Note: the PDK is modified. The flow below ran on IHP SG13G2 with a modified .lib file, in which the cells' delays, pin capacitances and power were randomly rescaled. The results are therefore not those of the original IHP SG13G2. The other PDK files (.lef, .gds, wire RC) are unchanged.

### config.mk
export PLATFORM = ihp-sg13g2
export DESIGN_NAME = alu_arbiter
export DESIGN_NICKNAME = d
export VERILOG_FILES = /design/src/rtl/alu_pkg.sv /design/src/rtl/rr_arbiter.sv /design/src/rtl/alu_arbiter.sv
export SDC_FILE = /design/constraint.sdc
export NUM_CORES = 1
export LEC_CHECK = 0
export ABC_AREA = 1
export BUFFER_PORTS_ARGS = -buffer_cell sg13g2_buf_2
export CAP_MARGIN = 30
export CORE_UTILIZATION = 45
export DETAILED_ROUTE_END_ITERATION = 8
export GPL_TIMING_DRIVEN = 0
export LIB_FILES = /design/modified/sg13g2_stdcell_typ_1p20V_25C.lib
export MAX_ROUTING_LAYER = Metal4
export PLACE_DENSITY = 0.86
export SLEW_MARGIN = 15
export SYNTH_ARGS = -nofsm -noshare
export SYNTH_HDL_FRONTEND = slang
export SYNTH_SLANG_ARGS = --single-unit
export TNS_END_PERCENT = 100
### constraint.sdc
create_clock -name clk -period 1.59 [get_ports clk]
set_input_delay 0.159 -clock clk [delete_from_list [all_inputs] [get_ports clk]]
set_output_delay 0.159 -clock clk [all_outputs]
set_load 0.02 [all_outputs]
### src/rtl/alu_pkg.sv
// alu_pkg: shared definitions for the 16-bit ALU and its users.
//   alu_op_t    - ALU select encoding (110/111 fall through to "pass A").
//   ALU_DATA_W  - operand/result width of the alu instance.
//   arb_state_t - alu_arbiter FSM states.
package alu_pkg;

    localparam int unsigned ALU_DATA_W = 16;

    typedef enum logic [2:0] {
        OP_ADD = 3'b000,
        OP_SUB,
        OP_AND,
        OP_OR,
        OP_NOT,
        OP_CLR
    } alu_op_t;

    typedef enum logic [1:0] {
        IDLE,
        EXEC,
        RESP
    } arb_state_t;

endpackage

### src/rtl/rr_arbiter.sv
// rr_arbiter: purely combinational round-robin picker.
// Ports:
//   req     in  N     - request vector
//   ptr     in  IdxW  - index where the search starts (highest priority)
//   gnt     out N     - one-hot grant, zero when no request
//   gnt_idx out IdxW  - binary index of the grant, 0 when no request
module rr_arbiter #(
    parameter int unsigned N = 4,
    localparam int unsigned IdxW = (N > 1) ? $clog2(N) : 1
) (
    input  logic [N-1:0]    req,
    input  logic [IdxW-1:0] ptr,
    output logic [N-1:0]    gnt,
    output logic [IdxW-1:0] gnt_idx
);

    logic            found;
    logic [IdxW-1:0] sel;

    always_comb begin
        gnt     = '0;
        gnt_idx = '0;
        found   = 1'b0;
        sel     = '0;
        // Walk ptr, ptr+1, ... wrapping at N; first asserted request wins.
        for (int unsigned i = 0; i < N; i++) begin
            sel = IdxW'((32'(ptr) + i) % N);
            if (!found && req[sel]) begin
                found    = 1'b1;
                gnt[sel] = 1'b1;
                gnt_idx  = sel;
            end
        end
    end

endmodule

### src/rtl/alu_arbiter.sv
// alu_arbiter: shares one combinational alu between NUM_REQ requesters.
// Round-robin grant in IDLE latches the winner's operands/opcode into registers that drive
// the alu; the result is captured in EXEC and returned over a per-requester valid/ready
// response channel in RESP.
// Ports:
//   clk, rst_n            - clock, asynchronous active-low reset
//   req_valid/req_ready   - per-requester request handshake (ready one-hot or zero)
//   req_a/req_b/req_op    - packed per-requester payload (DATA_W, DATA_W, 3 bits each)
//   req_lock              - hold grant for the next operation (lock build only)
//   rsp_valid/rsp_ready   - per-requester response handshake (valid one-hot or zero)
//   rsp_data              - shared result, qualified by rsp_valid
//   alu_a/alu_b/alu_sel   - registered alu inputs
//   alu_out               - alu result
// Build option: define ALU_ARB_LOCK_EN to enable grant locking via req_lock.
module alu_arbiter
    import alu_pkg::*;
#(
    parameter int unsigned NUM_REQ = 4,
    parameter int unsigned DATA_W  = ALU_DATA_W
) (
    input  logic                      clk,
    input  logic                      rst_n,
    input  logic [NUM_REQ-1:0]        req_valid,
    output logic [NUM_REQ-1:0]        req_ready,
    input  logic [NUM_REQ*DATA_W-1:0] req_a,
    input  logic [NUM_REQ*DATA_W-1:0] req_b,
    input  logic [NUM_REQ*3-1:0]      req_op,
    input  logic [NUM_REQ-1:0]        req_lock,
    output logic [NUM_REQ-1:0]        rsp_valid,
    input  logic [NUM_REQ-1:0]        rsp_ready,
    output logic [DATA_W-1:0]         rsp_data,
    output logic [DATA_W-1:0]         alu_a,
    output logic [DATA_W-1:0]         alu_b,
    output logic [2:0]                alu_sel,
    input  logic [DATA_W-1:0]         alu_out
);

    localparam int unsigned IdxW = $clog2(NUM_REQ);

    arb_state_t          state_q, state_d;
    logic [IdxW-1:0]     rr_ptr_q, rr_ptr_d;
    logic [IdxW-1:0]     owner_q, owner_d;
    logic [DATA_W-1:0]   alu_a_q, alu_a_d;
    logic [DATA_W-1:0]   alu_b_q, alu_b_d;
    logic [2:0]          alu_sel_q, alu_sel_d;
    logic [DATA_W-1:0]   rsp_data_q, rsp_data_d;
    logic [NUM_REQ-1:0]  req_mask;
    logic [NUM_REQ-1:0]  gnt;
    logic [IdxW-1:0]     gnt_idx;
    logic [IdxW-1:0]     owner_next;

    assign owner_next = (owner_q == IdxW'(NUM_REQ - 1)) ? '0 : owner_q + IdxW'(1);

`ifdef ALU_ARB_LOCK_EN
    logic locked_q, locked_d;

    // While locked only the owner may compete; rr_ptr already points at it.
    assign req_mask = locked_q ? (req_valid & (NUM_REQ'(1) << owner_q)) : req_valid;
`else
    logic unused_lock;

    assign unused_lock = ^req_lock;
    assign req_mask    = req_valid;
`endif

    rr_arbiter #(
        .N (NUM_REQ)
    ) u_rr_arbiter (
        .req     (req_mask),
        .ptr     (rr_ptr_q),
        .gnt     (gnt),
        .gnt_idx (gnt_idx)
    );

    always_comb begin
        state_d    = state_q;
        rr_ptr_d   = rr_ptr_q;
        owner_d    = owner_q;
        alu_a_d    = alu_a_q;
        alu_b_d    = alu_b_q;
        alu_sel_d  = alu_sel_q;
        rsp_data_d = rsp_data_q;
        req_ready  = '0;
        rsp_valid  = '0;
`ifdef ALU_ARB_LOCK_EN
        locked_d   = locked_q;
`endif
        unique case (state_q)
            IDLE: begin
                req_ready = gnt;
                if (|req_mask) begin
                    alu_a_d   = req_a[gnt_idx*DATA_W +: DATA_W];
                    alu_b_d   = req_b[gnt_idx*DATA_W +: DATA_W];
                    alu_sel_d = req_op[gnt_idx*3 +: 3];
                    owner_d   = gnt_idx;
                    state_d   = EXEC;
                end
            end
            EXEC: begin
                rsp_data_d = alu_out;
                state_d    = RESP;
            end
            RESP: begin
                rsp_valid = NUM_REQ'(1) << owner_q;
                if (rsp_ready[owner_q]) begin
                    state_d  = IDLE;
                    rr_ptr_d = owner_next;
`ifdef ALU_ARB_LOCK_EN
                    locked_d = req_lock[owner_q];
                    if (req_lock[owner_q]) begin
                        rr_ptr_d = owner_q;
                    end
`endif
                end
            end
            default: state_d = IDLE;
        endcase
    end

    always_ff @(posedge clk or negedge rst_n) begin
        if (!rst_n) begin
            state_q    <= IDLE;
            rr_ptr_q   <= '0;
            owner_q    <= '0;
            alu_a_q    <= '0;
            alu_b_q    <= '0;
            alu_sel_q  <= '0;
            rsp_data_q <= '0;
`ifdef ALU_ARB_LOCK_EN
            locked_q   <= 1'b0;
`endif
        end else begin
            state_q    <= state_d;
            rr_ptr_q   <= rr_ptr_d;
            owner_q    <= owner_d;
            alu_a_q    <= alu_a_d;
            alu_b_q    <= alu_b_d;
            alu_sel_q  <= alu_sel_d;
            rsp_data_q <= rsp_data_d;
`ifdef ALU_ARB_LOCK_EN
            locked_q   <= locked_d;
`endif
        end
    end

    assign alu_a    = alu_a_q;
    assign alu_b    = alu_b_q;
    assign alu_sel  = alu_sel_q;
    assign rsp_data = rsp_data_q;

endmodule

### ihp-sg13g2_excerpts/config.mk
# Some lines of ihp-sg13g2/config.mk
# A value set with ?= is a default, which the design's own settings replace.
export DONT_USE_CELLS += \
sg13g2_lgcp_1 \
sg13g2_sighold \
sg13g2_slgcp_1 \
sg13g2_dfrbp_2
export CORE_MARGIN ?= 17.5
export PLACE_DENSITY ?= 0.65
export MIN_ROUTING_LAYER    ?= Metal2
export MAX_ROUTING_LAYER    ?= Metal5
### ihp-sg13g2_excerpts/tech.lef
# Some lines of ihp-sg13g2/lef/sg13g2_tech.lef
LAYER Metal1
  TYPE ROUTING ;
  DIRECTION HORIZONTAL ;
  PITCH 0.42 ;
  WIDTH 0.16 ;
END Metal1
LAYER Metal2
  TYPE ROUTING ;
  DIRECTION VERTICAL ;
  PITCH 0.48 ;
  WIDTH 0.20 ;
END Metal2
LAYER Metal3
  TYPE ROUTING ;
  DIRECTION HORIZONTAL ;
  PITCH 0.42 ;
  WIDTH 0.20 ;
END Metal3
LAYER Metal4
  TYPE ROUTING ;
  DIRECTION VERTICAL ;
  PITCH 0.48 ;
  WIDTH 0.20 ;
END Metal4
LAYER Metal5
  TYPE ROUTING ;
  DIRECTION HORIZONTAL ;
  PITCH 0.42 ;
  WIDTH 0.20 ;
END Metal5
# Some lines of ihp-sg13g2/lef/sg13g2_stdcell.lef
SITE CoreSite
  CLASS CORE ;
  SIZE 0.48 BY 3.78 ;
END CoreSite
### ihp-sg13g2_excerpts/setRC.tcl
# Some lines of ihp-sg13g2/setRC.tcl
# Resistance in kohm and capacitance in pF, per um of wire. Final timing uses extracted values instead.
set_layer_rc -layer Metal2 -resistance 2.53519E-03 -capacitance 1.69121E-04
set_layer_rc -layer Metal3 -resistance 1.54329E-03 -capacitance 1.82832E-04
set_layer_rc -layer Metal4 -resistance 6.31424E-04 -capacitance 1.66454E-04
set_layer_rc -layer Metal5 -resistance 6.84051E-04 -capacitance 8.57431E-05
set_wire_rc -signal -resistance 2.07259E-03 -capacitance 1.73072E-04
set_wire_rc -clock -resistance 2.48603E-03 -capacitance 1.44812E-04
### ihp-sg13g2_excerpts/modified/cells.lib
/* modified .lib (not the original values) */
/* An excerpt, not the whole library; the values are the modified ones that the flow read. Cells:
   for some kinds of gate, the type with the most instances after synthesis of run 1. Some cells of
   the worst setup path after synthesis of run 1 are included. Delay tables are given for some arcs
   of that path, cut to the rows and columns near its slews and loads. The other tables are samples,
   cut to their first index points. Everything else is left out. */
/* /design/modified/sg13g2_stdcell_typ_1p20V_25C.lib (modified) */
library (sg13g2_stdcell_typ_1p20V_25C) {
  delay_model : table_lookup;
  capacitive_load_unit (1,pf);
  leakage_power_unit : "1pW";
  time_unit : "1ns";
  voltage_unit : "1V";
  nom_voltage : 1.2;
  power_lut_template (POWER_7x7ds1) {
    variable_1 : input_transition_time;
    variable_2 : total_output_net_capacitance;
  }
  lu_table_template (TIMING_DELAY_7x7ds1) {
    variable_1 : input_net_transition;
    variable_2 : total_output_net_capacitance;
  }
  power_lut_template (passive_POWER_7x1ds1) {
    variable_1 : input_transition_time;
  }
  cell (sg13g2_a21oi_1) {
    area : 9.072;
    cell_leakage_power : 129.359;
    pin (Y) {
      direction : "output";
      function : "!((A1*A2)+B1)";
      max_capacitance : 0.3;
      timing () {
        related_pin : "A1";
        timing_sense : negative_unate;
        timing_type : combinational;
        cell_rise (TIMING_DELAY_7x7ds1) {
          index_1 ("0.0186, 0.0966");
          index_2 ("0.001, 0.0234, 0.039");
          values ( \
            "0.0431574, 0.164407, 0.247237", \
            "0.066836, 0.194269, 0.277489" \
          );
        }
      }
      internal_power () {
        related_pin : "B1";
        rise_power (POWER_7x7ds1) {
          index_1 ("0.0186, 0.0966, 0.174");
          index_2 ("0.001, 0.0234");
          values ( \
            "0.00302055, 0.00362321", \
            "0.00294049, 0.00328801", \
            "0.0031479, 0.00318491" \
          );
        }
      }
    }
    pin (A1) {
      direction : "input";
      capacitance : 0.00313448;
    }
    pin (A2) {
      direction : "input";
      capacitance : 0.00317147;
    }
    pin (B1) {
      direction : "input";
      capacitance : 0.00299342;
    }
  }
  cell (sg13g2_buf_16) {
    area : 45.36;
    pin (X) {
      direction : "output";
      function : "A";
      max_capacitance : 4.8;
      timing () {
        related_pin : "A";
        timing_sense : positive_unate;
        timing_type : combinational;
        cell_rise (TIMING_DELAY_7x7ds1) {
          index_1 ("0.0186, 0.0966");
          index_2 ("0.001, 0.3744");
          values ( \
            "0.0593278, 0.137739", \
            "0.0992266, 0.178903" \
          );
        }
      }
    }
    pin (A) {
      direction : "input";
      capacitance : 0.0151744;
    }
  }
  cell (sg13g2_buf_2) {
    area : 9.072;
    cell_leakage_power : 210.592;
    pin (X) {
      direction : "output";
      function : "A";
      max_capacitance : 0.6;
    }
    pin (A) {
      direction : "input";
      capacitance : 0.00233114;
    }
  }
  cell (sg13g2_dfrbpq_1) {
    area : 48.9888;
    cell_leakage_power : 949.56;
    pin (Q) {
      direction : "output";
      function : "IQ";
      max_capacitance : 0.3;
      timing () {
        related_pin : "CLK";
        timing_sense : non_unate;
        timing_type : rising_edge;
        cell_rise (TIMING_DELAY_7x7ds1) {
          index_1 ("0.0186, 0.0966");
          index_2 ("0.001, 0.0234, 0.039");
          values ( \
            "0.207895, 0.294669, 0.35228", \
            "0.257864, 0.345404, 0.403168" \
          );
        }
      }
    }
    pin (CLK) {
      direction : "input";
      capacitance : 0.00232653;
      internal_power () {
        rise_power (passive_POWER_7x1ds1) {
          index_1 ("0.0186, 0.0966, 0.174");
          values ( \
            "0.0124829, 0.0120464, 0.0120762" \
          );
        }
      }
    }
    pin (D) {
      direction : "input";
      capacitance : 0.00119248;
    }
    pin (RESET_B) {
      direction : "input";
      capacitance : 0.00427279;
    }
    ff (IQ,IQN) {
      clear : "RESET_B'";
      clocked_on : "CLK";
      next_state : "D";
    }
  }
  cell (sg13g2_inv_1) {
    area : 5.4432;
    cell_leakage_power : 115.926;
    pin (Y) {
      direction : "output";
      function : "!(A)";
      max_capacitance : 0.3;
      timing () {
        related_pin : "A";
        timing_sense : negative_unate;
        timing_type : combinational;
        cell_rise (TIMING_DELAY_7x7ds1) {
          index_1 ("0.0186, 0.0966");
          index_2 ("0.001, 0.0234, 0.039");
          values ( \
            "0.0306414, 0.126496, 0.190924", \
            "0.0593518, 0.189795, 0.25679" \
          );
        }
      }
    }
    pin (A) {
      direction : "input";
      capacitance : 0.00243733;
    }
  }
  cell (sg13g2_mux2_1) {
    area : 18.144;
    cell_leakage_power : 423.703;
    pin (X) {
      direction : "output";
      function : "(!S*A0)+(S*A1)";
      max_capacitance : 0.3;
      timing () {
        related_pin : "A0";
        timing_sense : positive_unate;
        timing_type : combinational;
        cell_rise (TIMING_DELAY_7x7ds1) {
          index_1 ("0.0186, 0.0966, 0.174");
          index_2 ("0.001, 0.0234");
          values ( \
            "0.0972031, 0.184091", \
            "0.140898, 0.228195", \
            "0.170631, 0.259027" \
          );
        }
      }
    }
    pin (A0) {
      direction : "input";
      capacitance : 0.00261372;
    }
    pin (A1) {
      direction : "input";
      capacitance : 0.00271153;
    }
    pin (S) {
      direction : "input";
      capacitance : 0.00474729;
    }
  }
  cell (sg13g2_nand2_2) {
    area : 10.8864;
    pin (Y) {
      direction : "output";
      function : "!(A*B)";
      max_capacitance : 0.6;
      timing () {
        related_pin : "A";
        timing_sense : negative_unate;
        timing_type : combinational;
        cell_fall (TIMING_DELAY_7x7ds1) {
          index_1 ("0.0966, 0.174");
          index_2 ("0.001, 0.0468");
          values ( \
            "0.0476909, 0.166487", \
            "0.0592502, 0.201726" \
          );
        }
      }
    }
    pin (A) {
      direction : "input";
      capacitance : 0.00676586;
    }
    pin (B) {
      direction : "input";
      capacitance : 0.00691289;
    }
  }
  cell (sg13g2_nand2b_1) {
    area : 9.072;
    cell_leakage_power : 263.667;
    pin (Y) {
      direction : "output";
      function : "!(!A_N*B)";
      max_capacitance : 0.3;
    }
    pin (A_N) {
      direction : "input";
      capacitance : 0.00271304;
    }
    pin (B) {
      direction : "input";
      capacitance : 0.0036607;
    }
  }
  cell (sg13g2_nor2_2) {
    area : 10.8864;
    pin (Y) {
      direction : "output";
      function : "!(A+B)";
      max_capacitance : 0.3;
      timing () {
        related_pin : "B";
        timing_sense : negative_unate;
        timing_type : combinational;
        cell_rise (TIMING_DELAY_7x7ds1) {
          index_1 ("0.0186, 0.0966");
          index_2 ("0.0234, 0.039");
          values ( \
            "0.0854128, 0.124678", \
            "0.114588, 0.154735" \
          );
        }
      }
    }
    pin (A) {
      direction : "input";
      capacitance : 0.00510692;
    }
    pin (B) {
      direction : "input";
      capacitance : 0.0049318;
    }
  }
  cell (sg13g2_nor3_1) {
    area : 9.072;
    cell_leakage_power : 143.577;
    pin (Y) {
      direction : "output";
      function : "!(A+B+C)";
      max_capacitance : 0.3;
      internal_power () {
        related_pin : "C";
        rise_power (POWER_7x7ds1) {
          index_1 ("0.0186, 0.0966, 0.174");
          index_2 ("0.001, 0.0234");
          values ( \
            "0.00243701, 0.00270508", \
            "0.00232626, 0.00252908", \
            "0.00242288, 0.00248333" \
          );
        }
      }
    }
    pin (A) {
      direction : "input";
      capacitance : 0.00264966;
    }
    pin (B) {
      direction : "input";
      capacitance : 0.00265959;
    }
    pin (C) {
      direction : "input";
      capacitance : 0.00255091;
    }
  }
  cell (sg13g2_nor3_2) {
    area : 16.3296;
    pin (Y) {
      direction : "output";
      function : "!(A+B+C)";
      max_capacitance : 0.6;
      timing () {
        related_pin : "B";
        timing_sense : negative_unate;
        timing_type : combinational;
        cell_rise (TIMING_DELAY_7x7ds1) {
          index_1 ("0.0186, 0.0966");
          index_2 ("0.001, 0.0468");
          values ( \
            "0.0556399, 0.23168", \
            "0.0767495, 0.2567" \
          );
        }
      }
    }
    pin (A) {
      direction : "input";
      capacitance : 0.00506853;
    }
    pin (B) {
      direction : "input";
      capacitance : 0.00506158;
    }
    pin (C) {
      direction : "input";
      capacitance : 0.00490323;
    }
  }
  cell (sg13g2_o21ai_1) {
    area : 9.072;
    cell_leakage_power : 202.624;
    pin (Y) {
      direction : "output";
      function : "!((A1+A2)*B1)";
      max_capacitance : 0.3;
      timing () {
        related_pin : "A1";
        timing_sense : negative_unate;
        timing_type : combinational;
        cell_rise (TIMING_DELAY_7x7ds1) {
          index_1 ("0.0186, 0.0966, 0.174");
          index_2 ("0.001, 0.0234");
          values ( \
            "0.0728572, 0.243753", \
            "0.10393, 0.279075", \
            "0.124134, 0.309304" \
          );
        }
      }
    }
    pin (A1) {
      direction : "input";
      capacitance : 0.00374242;
    }
    pin (A2) {
      direction : "input";
      capacitance : 0.00370807;
    }
    pin (B1) {
      direction : "input";
      capacitance : 0.00356269;
    }
  }
  cell (sg13g2_xnor2_1) {
    area : 14.5152;
    cell_leakage_power : 442.121;
    pin (Y) {
      direction : "output";
      function : "!(A^B)";
      max_capacitance : 0.3;
      timing () {
        related_pin : "A";
        timing_sense : non_unate;
        timing_type : combinational;
        cell_rise (TIMING_DELAY_7x7ds1) {
          index_1 ("0.0186, 0.0966");
          index_2 ("0.001, 0.0234");
          values ( \
            "0.056028, 0.192007", \
            "0.0843959, 0.22514" \
          );
        }
      }
    }
    pin (A) {
      direction : "input";
      capacitance : 0.00539692;
    }
    pin (B) {
      direction : "input";
      capacitance : 0.00488478;
    }
  }
}
# results with the modified .lib
# Use of the excerpt's cells after synthesis of run 1
# synth_cell_usage
lib_cell,n,area_um2
nor3_1,90,816.5
a21oi_1,78,707.6
nor3_2,59,963.4
dfrbpq_1,57,2792.4
nand2b_1,36,326.6
nor2_2,35,381.0
mux2_1,16,290.3
buf_2,16,145.2
inv_1,10,54.4
nand2_2,4,43.5
o21ai_1,2,18.1
buf_16,1,45.4
xnor2_1,1,14.5
types not in the excerpt (15),145,1558.5
total,550,8157.5

# Slew, load and delay along the worst setup path after synthesis of run 1
# No wires, ideal clock.
# synth_launch
path_type,register to register
launch_clk_at_ns,0.0000
# synth_arcs
lib_cell,arc,edge_in_out,in_slew_ns,load_pF,arc_delay_ns,out_arrival_ns
dfrbpq_1,CLK to Q,rise to rise,0.0000,0.0078,0.2221,0.2221
buf_8,A to X,rise to rise,0.0573,0.0275,0.0902,0.3122
buf_16,A to X,rise to rise,0.0306,0.0287,0.0713,0.3835
xnor2_1,A to Y,rise to rise,0.0230,0.0088,0.1052,0.4887
nor2_2,A to Y,rise to fall,0.1071,0.0104,0.0600,0.5487
nor2_2,B to Y,fall to rise,0.0381,0.0306,0.1110,0.6597
nand2_2,A to Y,rise to fall,0.1233,0.0120,0.0822,0.7420
nor2b_2,A to Y,fall to rise,0.0633,0.0051,0.0476,0.7896
nor2_2,A to Y,rise to fall,0.0407,0.0075,0.0344,0.8240
buf_8,A to X,fall to fall,0.0232,0.0227,0.0772,0.9012
nand2_2,A to Y,fall to rise,0.0257,0.0390,0.0774,0.9786
buf_8,A to X,rise to rise,0.0906,0.0506,0.1171,1.0957
nor2_2,B to Y,rise to fall,0.0436,0.0051,0.0276,1.1232
nor3_2,B to Y,fall to rise,0.0173,0.0050,0.0709,1.1941
nor3_2,C to Y,rise to fall,0.0636,0.0048,0.0344,1.2285
nor2b_2,A to Y,fall to rise,0.0512,0.0012,0.0343,1.2628
# synth_path_end
arrival_ns,1.2628
t_required_ns,1.4337
slack_ns,0.1709

# results with the modified .lib
==> metrics.csv, run 1 <==
stage,metric,value,unit
outcome,status,"finished, violations left",
outcome,failing checks,"max-fanout violations, negative setup slack",
routing,Vias,5282,
floorplanning,initial core utilization,46.0,%
cells_and_area,design area,13100,um2
timing,final count of hold timing violations,0,
routing,drt wl/cell,29.9,um
cells_and_area,Filler Cells Inserted,769,
floorplanning,tap cells,0,
worst_setup_path,Critical Path End Type,primary output,
worst_setup_path,CP Data Required Time,1.43,ns
cells_and_area,Antenna diodes,0,
routing,Total Wirelength,26700,um
routing,vias per cell,5.91,
routing,DRT iter0 DRCs,329,
grt,first-pass GRT wire length,38200,um
placed_design,Placed Area,10600,um2
routing,DRT antenna net count,0,
clock_network,# hold bufs at CTS,0,
floorplanning,die span in y,170,um
cells_and_area,final net count,1059,
worst_setup_path,worst-path maximum fanout,8,
clock_network,CTS sink count,57,
timing,Tmin final,1.97,ns
clock_network,CTS root buffer,buf_4,
timing,RSZ-0062 raised after global routing,true,
timing,Fmax achieved,0.507,GHz
routing,drt pass-1 iters,5,
grt,largest net degree at the start of global routing,17,
logic_synthesis,syn_nets,720,
timing,max-slew violations,0,
grt,GRT Residual Overflow,0,
floorplanning,IO Count,229,
clock_network,# H-tree levels,4,
clock_network,Skew-Pair Late Insertion Delay,0.34,ns
clock_network,Clock Path Buffers,2,
clock_network,CTS tree,done,
worst_setup_path,CP Launch Type,flop,
logic_synthesis,Synth Cell Area,8160,um2
cells_and_area,Syn-to-layout area delta,60.7,%
cells_and_area,share of cells above drive strength 1,60.9,%
timing,max-fanout violation count,1,
timing,worst slew pin tran,0.292,ns
worst_setup_path,Setup CP Type,reg2out,
grt,total track usage,16.5,%
timing,Hold WS,0.0575,ns
worst_setup_path,Worst Path Arrival,1.81,ns
routing,Post-route DRC,0,
placed_design,Port Buffers,224,
logic_synthesis,Yosys reg bits,57,
floorplanning,Core Area,17700,um2
timing,Final setup viols,41,
logic_synthesis,Mapped Cells,550,
floorplanning,die extent in x,170,um
logic_synthesis,post-synthesis sequential area ratio,34.2,%
clock_network,"Clk pin slew, worst setup/hold paths",0.03,ns
timing,Final Cycle Share,124,%
grt,number of global-route vias before repair,5369,
flow_run,Max-Cap Viols,0,
worst_hold_path,min-delay worst type,in2reg,
floorplanning,die area,28800,um2
timing,clock skew,0.00575,ns
logic_synthesis,Main synth FF type,dfrbpq_1,
logic_synthesis,Synth Area per Inst,14.8,um2
logic_synthesis,Synth cell types,28,
placed_design,placer congestion estimate,0.676,
logic_synthesis,synth warn,1,
timing,Final Worst Setup Slack,-0.382,ns
floorplanning,row count,35,
timing,Slew headroom,88.3,%
placed_design,DP HPWL,20300,um
timing,setup TNS,-12.19,ns
grt,initial antenna violation count,0,
clock_network,CTS buffer count,17,
-- critical path: stages, from the launching register on --
cell and delay, ns:
dfrbpq_2 0.25, buf_8 0.09, buf_16 0.08, buf_16 0.08
xnor2_1 0.11, nor2_2 0.06, nor2_2 0.09, buf_1 0.11
buf_2 0.10, nand2_2 0.08, nor4_2 0.10, a221oi_1 0.08
a21oi_1 0.12, buf_2 0.14
-- flip-flops by register name (all words and copies together) (netlist names) --
signal	cells
alu_a	16
alu_b	16
alu_sel	3
owner_q	2
rr_ptr_q	2
rsp_data	16
state_q	2
-- kinds of logic after synthesis --
kind of cell / after synthesis / share of synthesized area (%)
AO/OA/AOI/OAI: 83 / 9.36
multiplexers: 16 / 3.56
XOR/XNOR: 1 / 0.178
flip-flops: 57 / 34.2
buffers and inverters: 59 / 9.32
AND/OR/NAND/NOR: 334 / 43.3
-- metrics by stage --
step / std cells / utilization, % / setup slack, ns
4_1_cts: 890 / 70.8 / -0.287
5_1_grt: 894 / 74.0 / -0.503
3_5_place_dp: 828 / 59.7 / -0.745
6_report: 894 / 74.0 / -0.382
2_1_floorplan: 550 / - / 0.171
3_3_place_gp: 774 / 57.5 / -0.0250
-- placed cells by master (no fill, tap or decap), types with 17 or more instances in the layout --
cell	count
buf_2	239
nor3_2	99
buf_1	58
a21oi_1	56
dfrbpq_1	56
buf_8	55
nor2_2	54
nor3_1	50
nand2b_1	36
nor2b_2	33
nor2_1	32
buf_16	23
a21oi_2	22
inv_1	17
-- synth_stat cells, types with 11 or more instances --
library cell  instances  area, um2
mux2_1               16        290
dfrbpq_1             57       2790
nor3_1               90        816
nor2b_2              31        394
nor2_1               51        370
nor2_2               35        381
buf_8                14        330
nor2b_1              11       99.8
nand2b_1             36        327
nor3_2               59        963
a21oi_1              78        708
buf_2                16        145
-- repair_timing --
| action | in CTS | in global routing |
|---|---|---|
| pin swaps | 24 | 21 |
| gates cloned | 0 | 0 |
| setup endpoints to repair | 41 | 41 |
| setup buffers | 41 | 6 |
| gates resized for setup | 170 | 68 |
-- cell type report --
cell class / count / area [um2] / area share, %
multi-input combinational: 434 / 5110 / 39.0
timing repair buffer: 322 / 3690 / 28.2
sequential: 57 / 2790 / 21.3
buffer: 44 / 963 / 7.35
clock buffer: 17 / 392 / 2.99
inverter: 13 / 118 / 0.900
clock inverter: 7 / 38.1 / 0.291
-- per-layer routing --
metal	track usage, %	wire length, um	vias to the layer above
Metal5	-	0	-
Metal4	0.286	1360	0
Metal3	17.3	10600	224
Metal2	31.8	14800	2445
Metal1	-	-	2613
-- path summary, 6_finish.rpt --
kind	start	to	slack, ns	cells after the start
worst min register to register	alu_b[5]	alu_b[5]	0.41	2
worst min-delay path	alu_out[4]	rsp_data[4]	0.06	2
max in group asynchronous	rst_n	alu_a[0]	0.71	4
worst max-delay path	rr_ptr_q[0]	req_ready[0]	-0.38	13
worst max register to register	rr_ptr_q[0]	alu_b[3]	-0.33	20
min in group asynchronous	rst_n	alu_b[9]	0.33	2
Power of run 1 is not shown: default switching activity piles up to over one toggle a cycle in this logic, so the estimate is an artifact.
==> inputs of run 2 (changes only) <==
- ABC_AREA: 1 -> 0
- CORE_ASPECT_RATIO: not set -> 1.1
- PLACE_DENSITY: 0.86 -> 0.91
# results with the modified .lib
==> run 2 against run 1 <==
The run ends with max-fanout violations unresolved; setup slack gained 0.44 ns; sequential share of layout area grew 7.9 points; maximum frequency increased by 29%; utilization fell by 4.6 points; die area shrank 17%; synthesized area down 21%; final area is 27% lower; wire length shrank 21%; critical path type is now reg2reg.
==> metrics.csv, run 2 <==
stage,metric,value,unit,change
outcome,status,"finished, violations left",,unchanged
outcome,failing checks,max-fanout violations,,"was max-fanout violations, negative setup slack"
worst_setup_path,CP Launch Type,flop,,unchanged
cells_and_area,"commonest non-fill, non-tap cell in the layout",buf_2,,unchanged
power,leakage,0.630,uW,
clock_network,Clock Path Buffers,2,,unchanged
timing,Final setup viols,0,,was 41
routing,Vias,4241,,was 5282
timing,Fmax achieved,0.655,GHz,was 0.507 GHz
cells_and_area,Multi-input gate area,2870,um2,was 5110 um2
floorplanning,row count,32,,was 35
floorplanning,die area,23900,um2,was 28800 um2
worst_setup_path,Critical Path End Type,flop,,was primary output
power,Final Total Pwr,8290,uW,
cells_and_area,share of cells above drive strength 1,42.9,%,was 60.9%
clock_network,CTS tree,done,,unchanged
logic_synthesis,Synth cell types,27,,was 28
worst_setup_path,worst-path maximum fanout,8,,unchanged
cells_and_area,design area,9550,um2,was 13100 um2
grt,total track usage,16.4,%,was 16.5%
logic_synthesis,post-synthesis sequential area ratio,43.3,%,was 34.2%
clock_network,# hold bufs at CTS,0,,unchanged
grt,largest net degree at the start of global routing,17,,unchanged
worst_hold_path,Hold Crit Endpoint,alu_b[1],,was rsp_data[4]
logic_synthesis,Synth Cell Area,6440,um2,was 8160 um2
cells_and_area,Filler Cells Inserted,669,,was 769
flow_run,Max-Cap Viols,0,,unchanged
cells_and_area,final net count,859,,was 1059
worst_setup_path,reg2reg start,rr_ptr_q[1],,was rr_ptr_q[0]
grt,number of global-route vias before repair,4263,,was 5369
placed_design,placer congestion estimate,0.746,,was 0.676
logic_synthesis,Synth Area per Inst,16.6,um2,was 14.8 um2
worst_hold_path,start point of the worst hold path,req_b[1],,was alu_out[4]
timing,Final Worst Setup Slack,0.0622,ns,was -0.382 ns
routing,drt pass-1 iters,4,,was 5
worst_setup_path,CP Data Required Time,1.76,ns,was 1.43 ns
clock_network,"Clk pin slew, worst setup/hold paths",0.03,ns,about the same
timing,Slew headroom,90.4,%,was 88.3%
timing,final count of hold timing violations,0,,unchanged
logic_synthesis,synth top area cells,"dfrbpq_1, a221oi_1, and2_1",,"was dfrbpq_1, nor3_2, nor3_1"
cells_and_area,most frequent cells in the layout,"buf_2, a221oi_1, and2_1",,"was buf_2, nor3_2, buf_1"
worst_setup_path,crit path max-delay cell type,dfrbpq_1,,was dfrbpq_2
worst_hold_path,min-delay worst type,in2reg,,unchanged
grt,first-pass GRT wire length,31600,um,was 38200 um
timing,Final Cycle Share,96.1,%,was 124%
worst_setup_path,"delay-heaviest family, CP",buffers and inverters,,unchanged
routing,Post-route DRC,0,,unchanged
power,power per cell area,868,nW/um2,
floorplanning,initial core utilization,46.8,%,was 46.0%
clock_network,# H-tree levels,4,,unchanged
logic_synthesis,Yosys reg bits,57,,unchanged
worst_setup_path,Critical path origin,rr_ptr_q[1],,was rr_ptr_q[0]
floorplanning,tap cells,0,,unchanged
grt,initial antenna violation count,0,,unchanged
clock_network,CTS buffer count,17,,unchanged
clock_network,CTS sink count,57,,unchanged
timing,Tmin final,1.53,ns,was 1.97 ns
timing,setup TNS,0,ns,was -12.19 ns
floorplanning,Core Area,13800,um2,was 17700 um2
logic_synthesis,Synth top cells by count,"a221oi_1, and2_1, dfrbpq_1",,"was nor3_1, a21oi_1, nor3_2"
grt,GRT Residual Overflow,0,,unchanged
worst_setup_path,CP bufs+invs,6,,unchanged
timing,RSZ-0062 raised after global routing,true,,unchanged
floorplanning,die extent in x,149,um,was 170 um
timing,Hold WS,0.0596,ns,was 0.0575 ns
placed_design,dpl ws,-0.231,ns,was -0.745 ns
placed_design,Placed Area,8790,um2,was 10600 um2
logic_synthesis,Yosys top cell by area,dfrbpq_1,,unchanged
timing,clock skew,0.00311,ns,was 0.00575 ns
floorplanning,IO Count,229,,unchanged
worst_hold_path,WHS Path Cells,3,,was 2
worst_setup_path,Setup CP Type,reg2reg,,was reg2out
worst_setup_path,R2R Path End,alu_b[5],,was alu_b[3]
timing,worst slew pin tran,0.241,ns,was 0.292 ns
logic_synthesis,share of Yosys cell area claimed by the top area cell type,43.3,%,was 34.2%
cells_and_area,Seq. cell area,2790,um2,unchanged
worst_setup_path,CP Cell Sequence,"buf_8, buf_16, nand2b_1, a21o_1, buf_8, nand3_1, buf_8, buf_16, buf_16, a221oi_1, a221oi_1",,"was buf_8, buf_16, buf_16, xnor2_1, nor2_2, nor2_2, buf_1, buf_2, nand2_2, nor4_2, a221oi_1, a21oi_1, buf_2"
worst_setup_path,R2R depth,11,,was 20
clock_network,CTS root buffer,buf_4,,unchanged
placed_design,Port Buffers,222,,was 224
clock_network,Skew-Pair Late Insertion Delay,0.33,ns,was 0.34 ns
timing,max-slew violations,0,,unchanged
power,Max VDD drop,8.97,mV,
placed_design,DP HPWL,17700,um,was 20300 um
logic_synthesis,synth warn,1,,unchanged
logic_synthesis,syn_nets,559,,was 720
worst_setup_path,Critical Path Max Stage Delay,0.25,ns,about the same
routing,Total Wirelength,21300,um,was 26700 um
floorplanning,die span in y,161,um,was 170 um
worst_setup_path,reg-to-reg setup timing slack,0.06,ns,was -0.33 ns
routing,DRT iter0 DRCs,330,,was 329
logic_synthesis,Main synth FF type,dfrbpq_1,,unchanged
routing,vias per cell,6.11,,was 5.91
cells_and_area,Syn-to-layout area delta,48.2,%,was 60.7%
logic_synthesis,most common cell in the netlist,a221oi_1,,was nor3_1
logic_synthesis,Mapped Cells,389,,was 550
routing,DRT antenna net count,0,,unchanged
cells_and_area,Antenna diodes,0,,unchanged
routing,drt wl/cell,30.6,um,was 29.9 um
timing,max-fanout violation count,1,,unchanged
worst_setup_path,Worst Path Arrival,1.69,ns,was 1.81 ns
==> run 2: worst reg2reg max path, stage delays in order, from the launching register on <==
cell      delay, ns
dfrbpq_1       0.25
buf_8          0.09
buf_16         0.07
nand2b_1       0.07
a21o_1         0.11
buf_8          0.09
nand3_1        0.09
buf_8          0.13
buf_16         0.09
buf_16         0.07
a221oi_1       0.22
a221oi_1       0.07
==> run 2: report_power, final <==
group          switching (uW)  internal, uW
Combinational            2000          1770
Sequential                215          3320
Clock                     392           592
==> run 2: cell families after synthesis <==
family          synth area share, %
xor+xnor                      0.225
simple gates                   14.9
mux                            5.10
flops                          43.3
compound gates                 24.4
buf+inv                        12.1
==> run 2: how the worst max path moves through the flow <==
stage,to,slack (ns),depth (start not counted)
global placement,alu_a[0],0.13,7
finish,alu_b[5],0.06,11
floorplan,alu_a[0],0.37,9
detailed placement,alu_sel[2],-0.23,11
CTS,alu_sel[2],0.0002,9
global route,alu_b[4],-0.03,11
==> run 2: layout make-up <==
type,instances,share of cell area [%]
plain buffers,43,6.00
multi-input cells,247,30.1
inverters,42,2.49
repair buffers,281,27.7
flip-flops and latches,57,29.3
clock buffers,17,4.10
clock inverters,7,0.399
==> run 2: per-layer routing <==
metal	GRT usage, %	routed length [um]
Metal2	30.5	11100
Metal4	0.356	881
Metal5	-	0
Metal3	17.8	9230
==> run 2: through the flow <==
stage | util, % | instances
finish | 69.4 | 694
floorplan | - | 389
detailed placement | 63.9 | 657
global placement | 61.5 | 611
CTS | 67.7 | 684
global route | 69.4 | 694
==> run 2: what timing repair did <==
item | CTS | global route
pin swaps | 3 | 15
hold endpoints to repair | 0 | 0
setup buffers | 3 | 10
resized for setup | 18 | 30
endpoints found under the setup margin | 34 | 34
gates cloned | 0 | 0
(Power assumes the default switching activity.)
